==> config.mk <==
export PLATFORM = ihp-sg13g2
export DESIGN_NAME = calc_seq_ctrl
export DESIGN_NICKNAME = d
export VERILOG_FILES = /design/src/rtl/calc_pkg.sv /design/src/rtl/calc_dec_acc.sv /design/src/rtl/calc_seq_ctrl.sv
export SDC_FILE = /design/constraint.sdc
export NUM_CORES = 1
export LEC_CHECK = 0
export BUFFER_PORTS_ARGS = -buffer_cell sg13g2_buf_2
export CORE_UTILIZATION = 53
export CTS_CLUSTER_DIAMETER = 80
export DETAILED_ROUTE_END_ITERATION = 10
export GPL_TIMING_DRIVEN = 0
export PLACE_DENSITY = 0.8
export SYNTH_ARGS = -nofsm -noshare
export SYNTH_HDL_FRONTEND = slang
export SYNTH_SLANG_ARGS = --single-unit
==> constraint.sdc <==
create_clock -name clk -period 2.6 [get_ports clk]
set_input_delay 0.26 -clock clk [delete_from_list [all_inputs] [get_ports clk]]
set_output_delay 0.26 -clock clk [all_outputs]
set_load 0.05 [all_outputs]
==> src/rtl/calc_pkg.sv <==
// rtl/calc_pkg.sv - shared constants, op codes and FSM states for calc_seq_ctrl
package calc_pkg;

  localparam logic [7:0] CH_ADD   = 8'h2B;
  localparam logic [7:0] CH_SUB   = 8'h2D;
  localparam logic [7:0] CH_MUL   = 8'h2A;
  localparam logic [7:0] CH_DIV   = 8'h2F;
  localparam logic [7:0] CH_EQ    = 8'h3D;
  localparam logic [7:0] CH_CR    = 8'h0D;
  localparam logic [7:0] CH_CLR_U = 8'h43;
  localparam logic [7:0] CH_CLR_L = 8'h63;
  localparam logic [7:0] CH_0     = 8'h30;
  localparam logic [7:0] CH_9     = 8'h39;

  localparam logic [3:0] OP_NONE = 4'b0000;
  localparam logic [3:0] OP_ADD  = 4'b0001;
  localparam logic [3:0] OP_SUB  = 4'b0010;
  localparam logic [3:0] OP_MUL  = 4'b0100;
  localparam logic [3:0] OP_DIV  = 4'b1000;

  typedef enum logic [2:0] {IDLE, OPA, OPB, EXEC, WAIT, DONE} state_t;

  function automatic logic [3:0] op_code(input logic [7:0] c);
    case (c)
      CH_ADD:  return OP_ADD;
      CH_SUB:  return OP_SUB;
      CH_MUL:  return OP_MUL;
      CH_DIV:  return OP_DIV;
      default: return OP_NONE;
    endcase
  endfunction

endpackage

==> src/rtl/calc_dec_acc.sv <==
// rtl/calc_dec_acc.sv - decimal digit accumulator, acc = acc*10 + d truncated to WIDTH
module calc_dec_acc #(
  parameter int WIDTH = 16
) (
  input  logic             clk,
  input  logic             rst,
  input  logic             clr,
  input  logic             load,
  input  logic             acc_en,
  input  logic [3:0]       digit,
  output logic [WIDTH-1:0] acc
);

  logic [WIDTH-1:0] acc_q, acc_d;

  always_comb begin
    acc_d = acc_q;
    if (clr)
      acc_d = '0;
    else if (load)
      acc_d = WIDTH'(digit);
    else if (acc_en)
      acc_d = (acc_q << 3) + (acc_q << 1) + WIDTH'(digit);
  end

  always_ff @(posedge clk or negedge rst) begin
    if (!rst) acc_q <= '0;
    else      acc_q <= acc_d;
  end

  assign acc = acc_q;

endmodule

==> src/rtl/calc_seq_ctrl.sv <==
// rtl/calc_seq_ctrl.sv - calculator sequencer: ASCII operand/operator entry and ALU handshake
// Optional CALC_CHAIN_EN: an operator after a good result reuses that result as operand A.
module calc_seq_ctrl
  import calc_pkg::*;
#(
  parameter int WIDTH       = 16,
  parameter int ALU_TIMEOUT = 255
) (
  input  logic             clk,
  input  logic             rst,
  input  logic [7:0]       rx_data,
  input  logic             rx_valid,
  input  logic             alu_done,
  input  logic [WIDTH-1:0] alu_result,
  input  logic             alu_err,
  output logic [WIDTH-1:0] op_a,
  output logic [WIDTH-1:0] op_b,
  output logic [3:0]       op_sel,
  output logic             alu_start,
  output logic [WIDTH-1:0] entry,
  output logic [WIDTH-1:0] result,
  output logic             result_valid,
  output logic             err,
  output logic             busy
);

  localparam int TW = $clog2(ALU_TIMEOUT + 1);

  state_t           state_q, state_d;
  logic [WIDTH-1:0] op_a_q, op_a_d, op_b_q, op_b_d, result_q, result_d;
  logic [3:0]       op_sel_q, op_sel_d;
  logic             err_q, err_d, result_valid_q, result_valid_d;
  logic             digit_seen_q, digit_seen_d;
  logic [TW-1:0]    timer_q, timer_d;
  logic             acc_clr, acc_load, acc_en;
  logic [WIDTH-1:0] acc;

  logic       is_dig, is_op, is_eq, is_clr;
  logic [3:0] ch_op;

  assign ch_op  = op_code(rx_data);
  assign is_dig = rx_valid && (rx_data >= CH_0) && (rx_data <= CH_9);
  assign is_op  = rx_valid && (ch_op != OP_NONE);
  assign is_eq  = rx_valid && ((rx_data == CH_EQ) || (rx_data == CH_CR));
  assign is_clr = rx_valid && ((rx_data == CH_CLR_U) || (rx_data == CH_CLR_L));

  calc_dec_acc #(.WIDTH(WIDTH)) u_acc (
    .clk    (clk),
    .rst    (rst),
    .clr    (acc_clr),
    .load   (acc_load),
    .acc_en (acc_en),
    .digit  (rx_data[3:0]),
    .acc    (acc)
  );

  always_comb begin
    state_d        = state_q;
    op_a_d         = op_a_q;
    op_b_d         = op_b_q;
    op_sel_d       = op_sel_q;
    result_d       = result_q;
    err_d          = err_q;
    result_valid_d = 1'b0;
    digit_seen_d   = digit_seen_q;
    timer_d        = timer_q;
    acc_clr        = 1'b0;
    acc_load       = 1'b0;
    acc_en         = 1'b0;
    alu_start      = 1'b0;

    // Clear beats everything, including an in-flight ALU operation.
    if (is_clr) begin
      state_d      = IDLE;
      op_a_d       = '0;
      op_b_d       = '0;
      op_sel_d     = OP_NONE;
      result_d     = '0;
      err_d        = 1'b0;
      digit_seen_d = 1'b0;
      timer_d      = '0;
      acc_clr      = 1'b1;
    end else begin
      case (state_q)
        IDLE: if (is_dig) begin
          acc_load = 1'b1;
          state_d  = OPA;
        end
        OPA: begin
          if (is_dig) begin
            acc_en = 1'b1;
          end else if (is_op) begin
            op_a_d       = acc;
            op_sel_d     = ch_op;
            acc_clr      = 1'b1;
            digit_seen_d = 1'b0;
            state_d      = OPB;
          end
        end
        OPB: begin
          if (is_dig) begin
            acc_en       = 1'b1;
            digit_seen_d = 1'b1;
          end else if (is_op && !digit_seen_q) begin
            op_sel_d = ch_op;
          end else if (is_eq && digit_seen_q) begin
            op_b_d  = acc;
            state_d = EXEC;
          end
        end
        EXEC: begin
          if (op_sel_q == OP_DIV && op_b_q == '0) begin
            result_d       = '0;
            err_d          = 1'b1;
            result_valid_d = 1'b1;
            state_d        = DONE;
          end else begin
            alu_start = 1'b1;
            timer_d   = '0;
            state_d   = WAIT;
          end
        end
        WAIT: begin
          if (alu_done) begin
            result_d       = alu_result;
            err_d          = alu_err;
            result_valid_d = 1'b1;
            state_d        = DONE;
          end else if (timer_q == TW'(ALU_TIMEOUT - 1)) begin
            result_d       = '0;
            err_d          = 1'b1;
            result_valid_d = 1'b1;
            state_d        = DONE;
          end else begin
            timer_d = timer_q + TW'(1);
          end
        end
        DONE: begin
          if (is_dig) begin
            op_sel_d = OP_NONE;
            acc_load = 1'b1;
            state_d  = OPA;
          end
`ifdef CALC_CHAIN_EN
          else if (is_op && !err_q) begin
            op_a_d       = result_q;
            op_sel_d     = ch_op;
            acc_clr      = 1'b1;
            digit_seen_d = 1'b0;
            state_d      = OPB;
          end
`endif
        end
        default: state_d = IDLE;
      endcase
    end
  end

  always_ff @(posedge clk or negedge rst) begin
    if (!rst) begin
      state_q        <= IDLE;
      op_a_q         <= '0;
      op_b_q         <= '0;
      op_sel_q       <= OP_NONE;
      result_q       <= '0;
      err_q          <= 1'b0;
      result_valid_q <= 1'b0;
      digit_seen_q   <= 1'b0;
      timer_q        <= '0;
    end else begin
      state_q        <= state_d;
      op_a_q         <= op_a_d;
      op_b_q         <= op_b_d;
      op_sel_q       <= op_sel_d;
      result_q       <= result_d;
      err_q          <= err_d;
      result_valid_q <= result_valid_d;
      digit_seen_q   <= digit_seen_d;
      timer_q        <= timer_d;
    end
  end

  assign op_a         = op_a_q;
  assign op_b         = op_b_q;
  assign op_sel       = op_sel_q;
  assign entry        = acc;
  assign result       = result_q;
  assign result_valid = result_valid_q;
  assign err          = err_q;
  assign busy         = (state_q == EXEC) || (state_q == WAIT);

endmodule

==> ihp-sg13g2_excerpts/config.mk <==
# From ihp-sg13g2/config.mk (excerpt)
# A value set with ?= is a default, which the design's own settings replace.
export DONT_USE_CELLS += \
sg13g2_lgcp_1 \
sg13g2_sighold \
sg13g2_slgcp_1 \
sg13g2_dfrbp_2
export IO_PLACER_V ?= Metal2
export IO_PLACER_H ?= Metal3
export CORE_MARGIN ?= 17.5
export PLACE_DENSITY ?= 0.65
export MIN_ROUTING_LAYER    ?= Metal2
export MAX_ROUTING_LAYER    ?= Metal5
==> ihp-sg13g2_excerpts/tech.lef <==
# From ihp-sg13g2/lef/sg13g2_tech.lef (excerpt)
LAYER Metal1
  TYPE ROUTING ;
  DIRECTION HORIZONTAL ;
  PITCH 0.42 ;
  WIDTH 0.16 ;
END Metal1
LAYER Metal2
  TYPE ROUTING ;
  DIRECTION VERTICAL ;
  PITCH 0.48 ;
  WIDTH 0.20 ;
END Metal2
LAYER Metal3
  TYPE ROUTING ;
  DIRECTION HORIZONTAL ;
  PITCH 0.42 ;
  WIDTH 0.20 ;
END Metal3
LAYER Metal4
  TYPE ROUTING ;
  DIRECTION VERTICAL ;
  PITCH 0.48 ;
  WIDTH 0.20 ;
END Metal4
LAYER Metal5
  TYPE ROUTING ;
  DIRECTION HORIZONTAL ;
  PITCH 0.42 ;
  WIDTH 0.20 ;
END Metal5
# From ihp-sg13g2/lef/sg13g2_stdcell.lef (excerpt)
SITE CoreSite
  CLASS CORE ;
  SIZE 0.48 BY 3.78 ;
END CoreSite
==> ihp-sg13g2_excerpts/setRC.tcl <==
# From ihp-sg13g2/setRC.tcl (excerpt)
# Resistance in kohm and capacitance in pF, per um of wire. Final timing uses extracted values instead.
set_layer_rc -layer Metal2 -resistance 2.53519E-03 -capacitance 1.69121E-04
set_layer_rc -layer Metal3 -resistance 1.54329E-03 -capacitance 1.82832E-04
set_layer_rc -layer Metal4 -resistance 6.31424E-04 -capacitance 1.66454E-04
set_layer_rc -layer Metal5 -resistance 6.84051E-04 -capacitance 8.57431E-05
set_wire_rc -signal -resistance 2.07259E-03 -capacitance 1.73072E-04
set_wire_rc -clock -resistance 2.48603E-03 -capacitance 1.44812E-04
==> ihp-sg13g2_excerpts/cells.lib <==
/* Parts of the Liberty data used for synthesis and timing (excerpt, values as in the source). It
   holds, for a selection of cell families, the type with the most total area after synthesis (run
   1). It also covers part of the worst setup path after layout (run 1). Delay tables are given for
   some arcs of that path. Of an arc's conditions, only those that set its delay on the path are
   kept. Other cells, attributes and tables are omitted. */
/* ihp-sg13g2/lib/sg13g2_stdcell_typ_1p20V_25C.lib */
library (sg13g2_stdcell_typ_1p20V_25C) {
  delay_model : table_lookup;
  capacitive_load_unit (1,pf);
  leakage_power_unit : "1pW";
  time_unit : "1ns";
  voltage_unit : "1V";
  nom_temperature : 25;
  nom_voltage : 1.2;
  operating_conditions (sg13g2_stdcell_typ_1p20V_25C) {
    process : 1;
    temperature : 25;
    voltage : 1.2;
  }
  lu_table_template (TIMING_DELAY_7x7ds1) {
    variable_1 : input_net_transition;
    variable_2 : total_output_net_capacitance;
  }
  cell (sg13g2_a21oi_1) {
    area : 9.072;
    cell_leakage_power : 114.477;
    pin (Y) {
      direction : "output";
      function : "!((A1*A2)+B1)";
    }
    pin (A1) {
      direction : "input";
      capacitance : 0.00301392;
    }
    pin (A2) {
      direction : "input";
      capacitance : 0.00304949;
    }
    pin (B1) {
      direction : "input";
      capacitance : 0.00287829;
    }
  }
  cell (sg13g2_a221oi_1) {
    area : 14.5152;
    pin (Y) {
      direction : "output";
      function : "!((A1*A2)+(B1*B2)+C1)";
      timing () {
        related_pin : "A1";
        timing_sense : negative_unate;
        timing_type : combinational;
        when : "(A2 * B1 * !B2 * !C1)";
        cell_rise (TIMING_DELAY_7x7ds1) {
          index_1 ("0.0186, 0.0966, 0.174, 0.3294, 0.6408, 1.263, 2.5074");
          index_2 ("0.001, 0.0234, 0.039, 0.0648, 0.108, 0.18, 0.3");
          values ( \
            "0.10679, 0.30735, 0.444921, 0.671691, 1.05128, 1.68375, 2.7378", \
            "0.135137, 0.3378, 0.475713, 0.703604, 1.08316, 1.71695, 2.77014", \
            "0.154811, 0.360753, 0.498959, 0.72667, 1.1073, 1.73988, 2.79421", \
            "0.183059, 0.401952, 0.541986, 0.770378, 1.15091, 1.784, 2.83895", \
            "0.219355, 0.471195, 0.61993, 0.854234, 1.2376, 1.87153, 2.92674", \
            "0.256057, 0.574737, 0.74316, 0.998888, 1.39894, 2.04265, 3.09675", \
            "0.29415, 0.717137, 0.92849, 1.22462, 1.67253, 2.3567, 3.43885" \
          );
        }
      }
    }
    pin (A1) {
      direction : "input";
      capacitance : 0.00296655;
    }
    pin (A2) {
      direction : "input";
      capacitance : 0.00300247;
    }
    pin (B1) {
      direction : "input";
      capacitance : 0.00292453;
    }
    pin (B2) {
      direction : "input";
      capacitance : 0.00302059;
    }
    pin (C1) {
      direction : "input";
      capacitance : 0.0028559;
    }
  }
  cell (sg13g2_buf_1) {
    area : 7.2576;
    pin (X) {
      direction : "output";
      function : "A";
      timing () {
        related_pin : "A";
        timing_sense : positive_unate;
        timing_type : combinational;
        cell_fall (TIMING_DELAY_7x7ds1) {
          index_1 ("0.0186, 0.0966, 0.174, 0.3294, 0.6408, 1.263, 2.5074");
          index_2 ("0.001, 0.0234, 0.039, 0.0648, 0.108, 0.18, 0.3");
          values ( \
            "0.0526983, 0.107891, 0.142774, 0.200168, 0.296146, 0.455843, 0.722237", \
            "0.0854813, 0.142136, 0.177085, 0.234525, 0.330515, 0.491617, 0.756459", \
            "0.105421, 0.163464, 0.198522, 0.256115, 0.352066, 0.511884, 0.778005", \
            "0.132725, 0.194589, 0.229552, 0.287209, 0.383192, 0.54323, 0.809102", \
            "0.16867, 0.237272, 0.27227, 0.32979, 0.425438, 0.585066, 0.851331", \
            "0.212305, 0.292907, 0.329177, 0.387075, 0.482603, 0.641712, 0.908017", \
            "0.262584, 0.362418, 0.402889, 0.463657, 0.559591, 0.719389, 0.985341" \
          );
        }
      }
    }
    pin (A) {
      direction : "input";
      capacitance : 0.00226339;
    }
  }
  cell (sg13g2_dfrbpq_1) {
    area : 48.9888;
    cell_leakage_power : 510.516;
    pin (Q) {
      direction : "output";
      function : "IQ";
    }
    pin (CLK) {
      direction : "input";
      capacitance : 0.00276968;
    }
    pin (D) {
      direction : "input";
      capacitance : 0.00141962;
    }
    pin (RESET_B) {
      direction : "input";
      capacitance : 0.00508666;
    }
    ff (IQ,IQN) {
      clear : "RESET_B'";
      clocked_on : "CLK";
      next_state : "D";
    }
  }
  cell (sg13g2_nand2_1) {
    area : 7.2576;
    cell_leakage_power : 81.2456;
    pin (Y) {
      direction : "output";
      function : "!(A*B)";
    }
    pin (A) {
      direction : "input";
      capacitance : 0.00288593;
    }
    pin (B) {
      direction : "input";
      capacitance : 0.00297812;
    }
  }
  cell (sg13g2_o21ai_1) {
    area : 9.072;
    cell_leakage_power : 126.64;
    pin (Y) {
      direction : "output";
      function : "!((A1+A2)*B1)";
      timing () {
        related_pin : "B1";
        timing_sense : negative_unate;
        timing_type : combinational;
        when : "(!A1 * A2)";
        cell_fall (TIMING_DELAY_7x7ds1) {
          index_1 ("0.0186, 0.0966, 0.174, 0.3294, 0.6408, 1.263, 2.5074");
          index_2 ("0.001, 0.0234, 0.039, 0.0648, 0.108, 0.18, 0.3");
          values ( \
            "0.0305325, 0.125421, 0.189685, 0.295857, 0.473533, 0.769475, 1.2627", \
            "0.0513187, 0.164905, 0.230136, 0.336448, 0.514298, 0.81075, 1.30396", \
            "0.0623565, 0.198658, 0.268314, 0.376429, 0.554242, 0.850408, 1.34397", \
            "0.0764785, 0.250706, 0.332275, 0.450627, 0.633447, 0.929889, 1.42266", \
            "0.0946925, 0.325776, 0.429484, 0.57201, 0.778373, 1.08925, 1.58432", \
            "0.116567, 0.429012, 0.565673, 0.750947, 1.00547, 1.36629, 1.89842", \
            "0.139551, 0.558188, 0.747135, 0.995308, 1.33004, 1.78661, 2.42144" \
          );
        }
      }
    }
    pin (A1) {
      direction : "input";
      capacitance : 0.00337155;
    }
    pin (A2) {
      direction : "input";
      capacitance : 0.0033406;
    }
    pin (B1) {
      direction : "input";
      capacitance : 0.00320963;
    }
  }
}
* Use of the excerpt's cells after synthesis (run 1)
** Cells by type
- dfrbpq_1 :: number 82, area 4017.1 µm²
- nand2_1 :: number 99, area 718.5 µm²
- o21ai_1 :: number 71, area 644.1 µm²
- a21oi_1 :: number 60, area 544.3 µm²
- buf_1 :: number 45, area 326.6 µm²
- a221oi_1 :: number 6, area 87.1 µm²
- other types (26) :: number 323, area 3328.4 µm²
- total :: number 686, area 9666.1 µm²

* Cell delays on the worst setup path of the routed design (run 1)
With extracted wires. A load is pins plus wire; the timer also models wire resistance, so a delay can differ from the table's value at that load.
** Launch
- Path kind :: register to register
- Launch clock arrival :: 0.3281 ns
** Arcs
- dfrbpq_1 :: timing arc CLK to Q, edge in and out rise to fall, input wire delay 0.0000 ns, input transition 0.0364 ns, load capacitance 0.0220 pF, cell delay 0.2142 ns, output arrival 0.5423 ns
- buf_16 :: timing arc A to X, edge in and out fall to fall, input wire delay 0.0001 ns, input transition 0.0750 ns, load capacitance 0.0093 pF, cell delay 0.0914 ns, output arrival 0.6339 ns
- buf_1 :: timing arc A to X, edge in and out fall to fall, input wire delay 0.0001 ns, input transition 0.0198 ns, load capacitance 0.0504 pF, cell delay 0.1679 ns, output arrival 0.8019 ns
- buf_8 :: timing arc A to X, edge in and out fall to fall, input wire delay 0.0010 ns, input transition 0.1601 ns, load capacitance 0.0182 pF, cell delay 0.1268 ns, output arrival 0.9296 ns
- buf_1 :: timing arc A to X, edge in and out fall to fall, input wire delay 0.0001 ns, input transition 0.0279 ns, load capacitance 0.0442 pF, cell delay 0.1580 ns, output arrival 1.0878 ns
- and2_1 :: timing arc A to X, edge in and out fall to fall, input wire delay 0.0008 ns, input transition 0.1412 ns, load capacitance 0.0036 pF, cell delay 0.1087 ns, output arrival 1.1973 ns
- buf_2 :: timing arc A to X, edge in and out fall to fall, input wire delay 0.0000 ns, input transition 0.0260 ns, load capacitance 0.0230 pF, cell delay 0.0939 ns, output arrival 1.2912 ns
- a221oi_1 :: timing arc A1 to Y, edge in and out fall to rise, input wire delay 0.0001 ns, input transition 0.0469 ns, load capacitance 0.0048 pF, cell delay 0.1514 ns, output arrival 1.4427 ns
- nand4_1 :: timing arc D to Y, edge in and out rise to fall, input wire delay 0.0000 ns, input transition 0.1310 ns, load capacitance 0.0099 pF, cell delay 0.1893 ns, output arrival 1.6321 ns
- a221oi_1 :: timing arc A2 to Y, edge in and out fall to rise, input wire delay 0.0001 ns, input transition 0.1490 ns, load capacitance 0.0043 pF, cell delay 0.1930 ns, output arrival 1.8252 ns
- buf_2 :: timing arc A to X, edge in and out rise to rise, input wire delay 0.0000 ns, input transition 0.1259 ns, load capacitance 0.0259 pF, cell delay 0.1413 ns, output arrival 1.9665 ns
- nand4_1 :: timing arc D to Y, edge in and out rise to fall, input wire delay 0.0006 ns, input transition 0.0647 ns, load capacitance 0.0091 pF, cell delay 0.1633 ns, output arrival 2.1304 ns
- a221oi_1 :: timing arc A1 to Y, edge in and out fall to rise, input wire delay 0.0002 ns, input transition 0.1475 ns, load capacitance 0.0143 pF, cell delay 0.2692 ns, output arrival 2.3998 ns
- o21ai_1 :: timing arc B1 to Y, edge in and out rise to fall, input wire delay 0.0002 ns, input transition 0.2373 ns, load capacitance 0.0135 pF, cell delay 0.1527 ns, output arrival 2.5527 ns
- a21o_1 :: timing arc A1 to X, edge in and out fall to fall, input wire delay 0.0003 ns, input transition 0.1255 ns, load capacitance 0.0044 pF, cell delay 0.1392 ns, output arrival 2.6922 ns
- nand3b_1 :: timing arc C to Y, edge in and out fall to rise, input wire delay 0.0000 ns, input transition 0.0322 ns, load capacitance 0.0024 pF, cell delay 0.0412 ns, output arrival 2.7333 ns
** End of the path
- Arrival :: 2.7334 ns
- Data required time :: 2.8123 ns
- Setup slack :: 0.0790 ns

==> results of run 1 <==
[where the power goes]
group          internal (W)  switching [W]
registers           0.00202      0.0000864
clock network      0.000480       0.000360
logic              0.000533        0.00109
[layout make-up]
type / instances / share of cell area [%]
Inverter: 36 / 1.711
Buffer: 59 / 4.769
Clock inverter: 14 / 0.6655
Clock buffer: 17 / 3.423
Multi-Input combinational cell: 509 / 42.86
Timing Repair Buffer: 156 / 11.49
Sequential cell: 82 / 35.08
[cell families (layout without fill, tap and decap cells)]
kind of cell    count (synthesis)  after routing  synth area share, %
compound gates                172            172                17.30
xor+xnor                       36             36                5.406
buf+inv                        95            282                7.677
flops                          82             82                41.56
mux                            11             11                2.065
simple gates                  290            290                26.00
[per-layer routing]
layer	routed length, um	global-route usage, %	share of wire, %	vias to the layer above
Metal5	99	0	0.42	-
Metal2	11400	27.81	48	2704
Metal4	1630	0.5361	6.9	16
Metal1	-	-	-	2774
Metal3	10660	16.95	45	326
[cell usage in the layout, fill, tap and decap left out]
cell      synthesis  final
nor2b_1          22     22
mux2_1           11     11
nand3_1          16     16
a21oi_1          60     60
and3_1            3      3
and4_1            2      2
xnor2_1          23     23
buf_1            45    100
nand2_1          99     99
nand3b_1          6      6
o21ai_1          71     71
nor3_1           27     27
a21o_1            7      7
buf_2             6    107
or2_1            12     12
and2_1           13     13
nor2_1           40     40
a21oi_2           1      1
nand2b_1         12     12
buf_16            1      1
a22oi_1          27     27
or3_1             4      4
buf_4             5      6
buf_8             2     18
nor4_1            9      9
nand4_1          20     20
inv_1            36     50
xor2_1           13     13
dfrbpq_1         82     82
a221oi_1          6      6
or4_1             4      4
nor2_2            1      1
[sequential cells by signal (all words and copies together) (netlist names)]
register and flops:
digit_seen_q 1, err 1, u_acc.acc 16, state_q 3, result_valid 1, op_b 16, timer_q 8, result 16
op_a 16, op_sel 4
[worst max-delay path, stage by stage, from the launching register on]
cell,delay [ns]
dfrbpq_1,0.21
buf_16,0.09
buf_1,0.17
buf_8,0.13
buf_1,0.16
and2_1,0.11
buf_2,0.09
a221oi_1,0.15
nand4_1,0.19
a221oi_1,0.19
buf_2,0.14
nand4_1,0.16
a221oi_1,0.27
o21ai_1,0.15
a21o_1,0.14
nand3b_1,0.04
[worst min-delay path by stage]
| stage | slack, ns | from | to | cells past startpoint |
|---|---|---|---|---|
| 2_1_floorplan | 0.28 | timer_q[7]$_DFFE_PN0P_ | timer_q[7]$_DFFE_PN0P_ | 2 |
| 3_3_place_gp | 0.29 | op_a[15]$_DFFE_PN0P_ | op_a[15]$_DFFE_PN0P_ | 2 |
| 3_5_place_dp | 0.29 | result[2]$_DFFE_PN0P_ | result[2]$_DFFE_PN0P_ | 2 |
| 4_1_cts | 0.11 | alu_result[2] | result[2]$_DFFE_PN0P_ | 3 |
| 5_1_grt | 0.1 | alu_result[9] | result[9]$_DFFE_PN0P_ | 3 |
| 6_report | 0.12 | alu_result[2] | result[2]$_DFFE_PN0P_ | 3 |
[through the flow]
stage	worst slack, ns	TNS, ns	power (W)	hold slack [ns]
final	0.07897	0	0.004567	0.1249
after floorplan	0.6539	0	0.003229	0.2776
after CTS	0.1093	0	0.004557	0.1070
after global placement	0.4781	0	0.003596	0.2876
after global routing	-0.02511	-0.02511	0.004771	0.09939
after detailed placement	0.1294	0	0.003711	0.2921
[repair_timing]
item                       in CTS  in global routing
setup buffers                   0                  2
resized for setup               0                  0
hold buffers                    0                  0
setup endpoints to repair       0                  2
==> flow_metrics.py, run 1 <==
metrics = {
    "pwr": {
        "vdd_ir_drop_max_uv": 4438,
        "power_leakage_nw": 463.1,
        "power.density_nw_per_um2": 398.9,
    },
    "detailed_routing": {
        "initialDrtViolationCount": 728,
        "antenna_left": 0,
        "routed_via_density": 6.667,
        "vias": 5820,
        "drc": 0,
        "wirelength_mm": 23.78,
        "wl_per_cell_um": 27.24,
        "dr.pass1.iters": 5,
    },
    "clock_tree": {
        "numCtsBuffers": 17,
        "clock_latency_ns": 0.33,
        "cts.clk_slew.worst_paths_ns": 0.04,
        "cts_root_buf": "buf_4",
        "cts_buffer_depth": 2,
        "clock-sinks": 82,
        "cts_tree": "built",
        "cts_max_level": 4,
    },
    "yosys": {
        "synthTopCellsByArea": "dfrbpq_1, nand2_1, o21ai_1, a21oi_1, xnor2_1",
        "synth_ff_type": "dfrbpq_1",
        "synth.most_common_cell": "nand2_1",
        "syn_nets": 715,
        "ys_types": 32,
        "yosys_warnings": 1,
        "synth_cells": 686,
        "avgSynthCellArea_sq_um": 14.09,
        "synth_top_area_share_pct": 41.56,
        "synth_area_leader_cell": "dfrbpq_1",
        "syn-cell-area_sq_um": 9667,
        "synthTopCellsByCount": "nand2_1, dfrbpq_1, o21ai_1, a21oi_1, buf_1",
        "ys_seq_area_share_pct": 41.56,
        "ys_ff_latch": 82,
    },
    "worst_setup_path": {
        "crit_start": "u_acc.acc[2]$_DFFE_PN0P_",
        "critPathKind": "reg -> reg",
        "worstPathRequired_ns": 2.81,
        "worstPathArrival_ns": 2.73,
        "r2r-end": "u_acc.acc[15]$_DFFE_PN0P_",
        "crit_fanout": 8,
        "setup.reg_to_reg.worst_slack_ns": 0.08,
        "rr_startpoint": "u_acc.acc[2]$_DFFE_PN0P_",
        "rr_worst_depth": 15,
        "cp-end-kind": "flop",
        "startpoint_type": "flop",
        "crit_end": "u_acc.acc[15]$_DFFE_PN0P_",
    },
    "timing": {
        "drv_fanout": 1,
        "period_minus_slack_ns": 2.521,
        "fin_crit_sh_pct": 96.96,
        "skew_ns": 0.008010,
        "setup_viol": 0,
        "worst_pin_slew_ns": 0.4080,
        "fmax_mhz": 396.7,
        "slew_headroom_pct": 83.73,
        "hold_viol_final": 0,
        "slew_viol_final": 0,
    },
    "global_route": {
        "antenna_found_initial": 0,
        "grt_pass1_vias": 5521,
        "grt_overflow": 0,
        "grt_pass1_wl_mm": 37.08,
        "grt_util_all_layers_pct": 11.02,
        "grt_max_degree": 17,
    },
    "placed_design": {
        "placed_cells": 840,
        "finalWeightedCongestion": 0.4720,
        "dp_hpwl_mm": 18.63,
        "port_buffers": 100,
        "dpl_cell_area_sq_um": 10970,
    },
    "hold_path": {
        "hp-class": "in -> reg",
    },
    "floorplan": {
        "ios": 101,
        "nWellTaps": 0,
        "dieArea_sq_um": 28920,
        "core-area_sq_um": 17780,
        "fp.dieH_um": 170.1,
        "start_util_pct": 54.37,
        "die_x_um": 170.1,
        "rows": 35,
    },
    "layout": {
        "final_util_pct": 64.40,
        "regArea_sq_um": 4017,
        "nets": 890,
        "final_cells": 873,
        "layout-drive-gt1-share_pct": 15.35,
        "num_antenna_cells": 0,
        "multi_input_area_sq_um": 4908,
        "area_delta_synth_final_pct": 18.45,
        "fillers": 910,
        "design_area_sq_um": 11450,
    },
    "outcome": {
        "failed_checks": "max-fanout violations",
        "status": "complete, but fails checks",
    },
    "run": {
        "drv_cap": 0,
    },
}
No activity file was read; power rests on OpenSTA's default activity.
==> run 2, diff against run 1 <==
- PLACE_DENSITY: 0.8 -> 0.82
==> flow_metrics.py, run 2 (synthesized netlist as in run 1, its figures left out) <==
metrics = {
    "worst_setup_path": {
        "crit_end": "u_acc.acc[15]$_DFFE_PN0P_",
        "r2r-end": "u_acc.acc[15]$_DFFE_PN0P_",
        "crit_family": "compound AO/OA/AOI/OAI gates",
        "rr_worst_depth": 15,
        "crit_cells": 15,
        "crit_start": "u_acc.acc[2]$_DFFE_PN0P_",
        "path_buf_inv": 6,
        "startpoint_type": "flop",
        "cp-end-kind": "flop",
        "worstPathArrival_ns": 2.65,
        "crit_chain": "buf_16 > buf_1 > buf_8 > buf_1 > and2_1 > buf_2 > a221oi_1 > nand4_1 > a221oi_1 > buf_2 > nand4_1 > a221oi_1 > o21ai_1 > a21o_1 > nand3b_1",
        "worstPathRequired_ns": 2.82,
        "crit_slowest_cell": "a221oi_1",
        "crit_fanout": 8,
        "max_stage_delay_ns": 0.25,
        "rr_startpoint": "u_acc.acc[2]$_DFFE_PN0P_",
        "setup.reg_to_reg.worst_slack_ns": 0.16,
        "cpMostUsedCell": "a221oi_1",
        "critPathKind": "reg -> reg",
    },
    "timing": {
        "hold_viol_final": 0,
        "slew_headroom_pct": 83.24,
        "worst_pin_slew_ns": 0.4202,
        "setup_tns_ns": 0,
        "skew_ns": 0.005906,
        "rsz0062_at_grt": "false",
        "fmax_mhz": 410.3,
        "period_minus_slack_ns": 2.437,
        "drv_fanout": 1,
        "hold_slack_ns": 0.1270,
        "fin_crit_sh_pct": 93.74,
        "setup_viol": 0,
        "slew_viol_final": 0,
    },
    "detailed_routing": {
        "wirelength_mm": 24.06,
        "drc": 0,
        "antenna_left": 0,
        "vias": 5812,
        "wl_per_cell_um": 27.53,
        "initialDrtViolationCount": 576,
        "dr.pass1.iters": 5,
        "routed_via_density": 6.650,
    },
    "pwr": {
        "power.density_nw_per_um2": 399.7,
        "power_leakage_nw": 465.6,
        "vdd_ir_drop_max_uv": 12880,
    },
    "layout": {
        "fillers": 904,
        "area_delta_synth_final_pct": 18.52,
        "num_antenna_cells": 0,
        "final_common_cell": "buf_2",
        "nets": 891,
        "final_cells": 874,
        "mostFrequentLayoutCells": "buf_2, buf_1, nand2_1",
        "layout-drive-gt1-share_pct": 15.33,
    },
    "floorplan": {
        "fp.dieH_um": 170.1,
        "core-area_sq_um": 17780,
        "die_x_um": 170.1,
        "nWellTaps": 0,
        "ios": 101,
        "dieArea_sq_um": 28920,
        "start_util_pct": 54.37,
        "rows": 35,
    },
    "clock_tree": {
        "cts_tree": "built",
        "cts.clk_slew.worst_paths_ns": 0.04,
        "numCtsBuffers": 17,
        "cts_buffer_depth": 2,
        "clock-sinks": 82,
        "cts_max_level": 4,
        "cts-hold-fix-buffers": 0,
        "cts_root_buf": "buf_4",
        "clock_latency_ns": 0.33,
        "post_cts_resized": 0,
    },
    "global_route": {
        "grt_max_degree": 17,
        "grt_pass1_vias": 5632,
        "antenna_found_initial": 0,
        "grt_util_all_layers_pct": 11.31,
        "grt_pass1_wl_mm": 37.65,
        "grt_overflow": 0,
    },
    "outcome": {
        "failed_checks": "max-fanout violations",
        "status": "complete, but fails checks",
    },
    "run": {
        "drv_cap": 0,
    },
    "placed_design": {
        "placed_cells": 841,
        "finalWeightedCongestion": 0.4745,
        "dp_hpwl_mm": 18.89,
        "port_buffers": 100,
    },
    "hold_path": {
        "hp-class": "in -> reg",
    },
}
## run 2: cell types whose count changed in the layout (fill, tap and decap cells not counted), sizes merged
cell  before  now
buf      232  233
## run 2: metal layers
metal | vias to the layer above | wire length (um) | track usage (%)
Metal2 | 2717 | 11530 | 28.08
Metal5 | - | 41 | 0
Metal3 | 309 | 10890 | 17.81
Metal1 | 2778 | - | -
Metal4 | 8 | 1593 | 0.4730
## run 2: layout make-up
type | count | area (sq um) | area share, %
multi-input combinational | 509 | 4908 | 42.83
clock buffer | 17 | 391.9 | 3.420
sequential | 82 | 4017 | 35.06
clock inverter | 14 | 76.20 | 0.6651
timing repair buffer | 157 | 1323 | 11.54
inverter | 36 | 196.0 | 1.710
buffer | 59 | 546.1 | 4.766
## run 2: where the power goes
| part | internal, W | total [W] | switching, W |
|---|---|---|---|
| clock | 0.000480 | 0.000849 | 0.000369 |
| combinational | 0.000533 | 0.00163 | 0.00109 |
| sequential | 0.00202 | 0.00211 | 0.0000839 |
## run 2: repair_timing
item	in CTS	in global routing
hold endpoints to repair	0	0
setup endpoints to repair	0	2
setup buffers	0	2
## run 2: through the flow
stage,worst slack (ns),total power (W),instance area [sq um],utilization (%)
5_1_grt,0.08611,0.004785,11460,64.44
3_5_place_dp,0.1434,0.003711,10970,61.71
4_1_cts,0.1233,0.004567,11440,64.35
2_1_floorplan,0.6539,0.003229,9667,-
6_report,0.1628,0.004580,11460,64.44
3_3_place_gp,0.4904,0.003593,10570,59.47
## run 2: tightest hold or removal path, stage by stage
cell     delay (ns)
buf_2          0.06
a22oi_1        0.07
inv_1          0.04
## run 2: worst min path at each step
stage,from,endpoint,slack [ns],cells after the start
after floorplan,timer_q[7]$_DFFE_PN0P_,timer_q[7]$_DFFE_PN0P_,0.28,2
after global placement,op_a[5]$_DFFE_PN0P_,op_a[5]$_DFFE_PN0P_,0.29,2
after detailed placement,op_a[7]$_DFFE_PN0P_,op_a[7]$_DFFE_PN0P_,0.29,2
after CTS,alu_result[0],result[0]$_DFFE_PN0P_,0.11,3
after global routing,alu_result[10],result[10]$_DFFE_PN0P_,0.09,3
final,alu_result[0],result[0]$_DFFE_PN0P_,0.13,3
==> run 3, diff against run 2 <==
- CTS_BUF_LIST: default -> sg13g2_buf_8
==> flow_metrics.py, run 3 (synthesized netlist as in run 1, its figures left out) <==
metrics = {
    "outcome": {
        "status": "complete, but fails checks",
        "failed_checks": "max-fanout violations",
    },
    "detailed_routing": {
        "wirelength_mm": 24.11,
        "vias": 5794,
        "initialDrtViolationCount": 570,
        "wl_metal4_mm": 1.509,
        "drc": 0,
        "wl_per_cell_um": 27.58,
        "routed-wl-metal3_mm": 10.87,
        "routed_via_density": 6.629,
        "wl_metal2_mm": 11.63,
        "dr.pass1.iters": 5,
        "antenna_left": 0,
    },
    "global_route": {
        "antenna_found_initial": 0,
        "use_metal2_pct": 28.10,
        "groute.layer.metal4.usage_pct": 0.3627,
        "grt_pass1_vias": 5616,
        "grt_max_degree": 17,
        "grt_use_metal3_pct": 17.85,
        "grt_overflow": 0,
        "grt_pass1_wl_mm": 37.64,
        "grt_util_all_layers_pct": 11.30,
        "gr-max-usage-layer": "Metal2",
    },
    "layout": {
        "mostFrequentLayoutCells": "buf_2, buf_1, nand2_1",
        "num_antenna_cells": 0,
        "final_util_pct": 64.49,
        "nets": 891,
        "layout-drive-gt1-share_pct": 15.33,
        "final_cells": 874,
        "multi_input_area_sq_um": 4908,
        "regArea_sq_um": 4017,
        "area_delta_synth_final_pct": 18.62,
        "fillers": 905,
        "final_common_cell": "buf_2",
    },
    "clock_tree": {
        "cts.clk_slew.worst_paths_ns": 0.03,
        "cts_root_buf": "buf_8",
        "cts_setup_buffers": 0,
        "cts_max_level": 4,
        "clock_latency_ns": 0.23,
        "cts_tree": "built",
        "clock-sinks": 82,
        "numCtsBuffers": 17,
        "cts_buffer_depth": 2,
        "cts-hold-fix-buffers": 0,
        "post_cts_resized": 0,
    },
    "worst_setup_path": {
        "startpoint_type": "flop",
        "crit_fanout": 8,
        "worstPathArrival_ns": 2.56,
        "cp-end-kind": "flop",
        "critPathKind": "reg -> reg",
        "worstPathRequired_ns": 2.71,
        "rr_worst_depth": 15,
    },
    "floorplan": {
        "ios": 101,
        "dieArea_sq_um": 28920,
        "fp.dieH_um": 170.1,
        "die_x_um": 170.1,
        "core-area_sq_um": 17780,
        "rows": 35,
        "start_util_pct": 54.37,
        "nWellTaps": 0,
    },
    "timing": {
        "fmax_mhz": 408.8,
        "hold_viol_final": 0,
        "fin_ws_ns": 0.1538,
        "skew_ns": 0.007404,
        "drv_fanout": 1,
        "period_minus_slack_ns": 2.446,
        "setup_viol": 0,
        "fin_crit_sh_pct": 94.09,
        "slew_viol_final": 0,
        "slew_headroom_pct": 83.32,
        "setup_tns_ns": 0,
        "worst_pin_slew_ns": 0.4182,
        "rsz0062_at_grt": "false",
    },
    "run": {
        "drv_cap": 0,
    },
    "hold_path": {
        "hold_depth": 3,
        "hp-class": "in -> reg",
    },
    "placed_design": {
        "placed_cells": 841,
        "port_buffers": 100,
        "finalWeightedCongestion": 0.4745,
        "dpl_worst_slack_ns": 0.1434,
        "dp_hpwl_mm": 18.89,
    },
    "pwr": {
        "power_w": 0.004597,
        "vdd_ir_drop_max_uv": 12900,
        "power_leakage_nw": 465.1,
        "power.density_nw_per_um2": 400.9,
    },
}
run 3: cell types whose count changed in the layout (fill, tap and decap cells not counted):
cell / delta
buf_4: -1
buf_8: +1
run 3: routing by layer:
metal	up-vias	part of all wire, %
Metal5	-	0.39
Metal2	2699	48
Metal3	299	45
Metal1	2779	-
Metal4	17	6.3
run 3: critical path, stage by stage, from the launching register on:
cell and delay (ns):
dfrbpq_1 0.21, buf_16 0.09, buf_1 0.17, buf_8 0.13, buf_1 0.17, and2_1 0.11, buf_2 0.10, a221oi_1 0.15
nand4_1 0.20, a221oi_1 0.20, buf_2 0.13, nand4_1 0.13, a221oi_1 0.26, o21ai_1 0.12, a21o_1 0.13, nand3b_1 0.04
run 3: final timing paths:
| check | start | end | slack (ns) |
|---|---|---|---|
| max reg2reg | u_acc.acc[2]$_DFFE_PN0P_ | u_acc.acc[15]$_DFFE_PN0P_ | 0.15 |
| min reg2reg | op_a[7]$_DFFE_PN0P_ | op_a[7]$_DFFE_PN0P_ | 0.29 |
| min in group asynchronous | rst | u_acc.acc[12]$_DFFE_PN0P_ | 0.37 |
| max | u_acc.acc[2]$_DFFE_PN0P_ | u_acc.acc[15]$_DFFE_PN0P_ | 0.15 |
| max in group asynchronous | rst | digit_seen_q$_DFFE_PN0P_ | 1.72 |
| min | alu_result[10] | result[10]$_DFFE_PN0P_ | 0.23 |
run 3: final cells by class:
class                      count  share of cell area, %
buffer                        59                  4.763
clock buffer                  17                  3.497
clock inverter                14                 0.6646
inverter                      36                  1.709
multi-input combinational    509                  42.80
sequential                    82                  35.03
timing repair buffer         157                  11.53
run 3: power breakdown:
part	total [W]	switching (W)	internal, W
logic	0.00163	0.00109	0.000533
clock network	0.000863	0.000370	0.000493
registers	0.00211	0.0000839	0.00202
run 3: through the flow:
stage	hold slack, ns	area (sq um)
CTS	0.2158	11450
finish	0.2336	11470
global route	0.2119	11470
detailed placement	0.2894	10970
floorplan	0.2776	9667
global placement	0.2876	10570
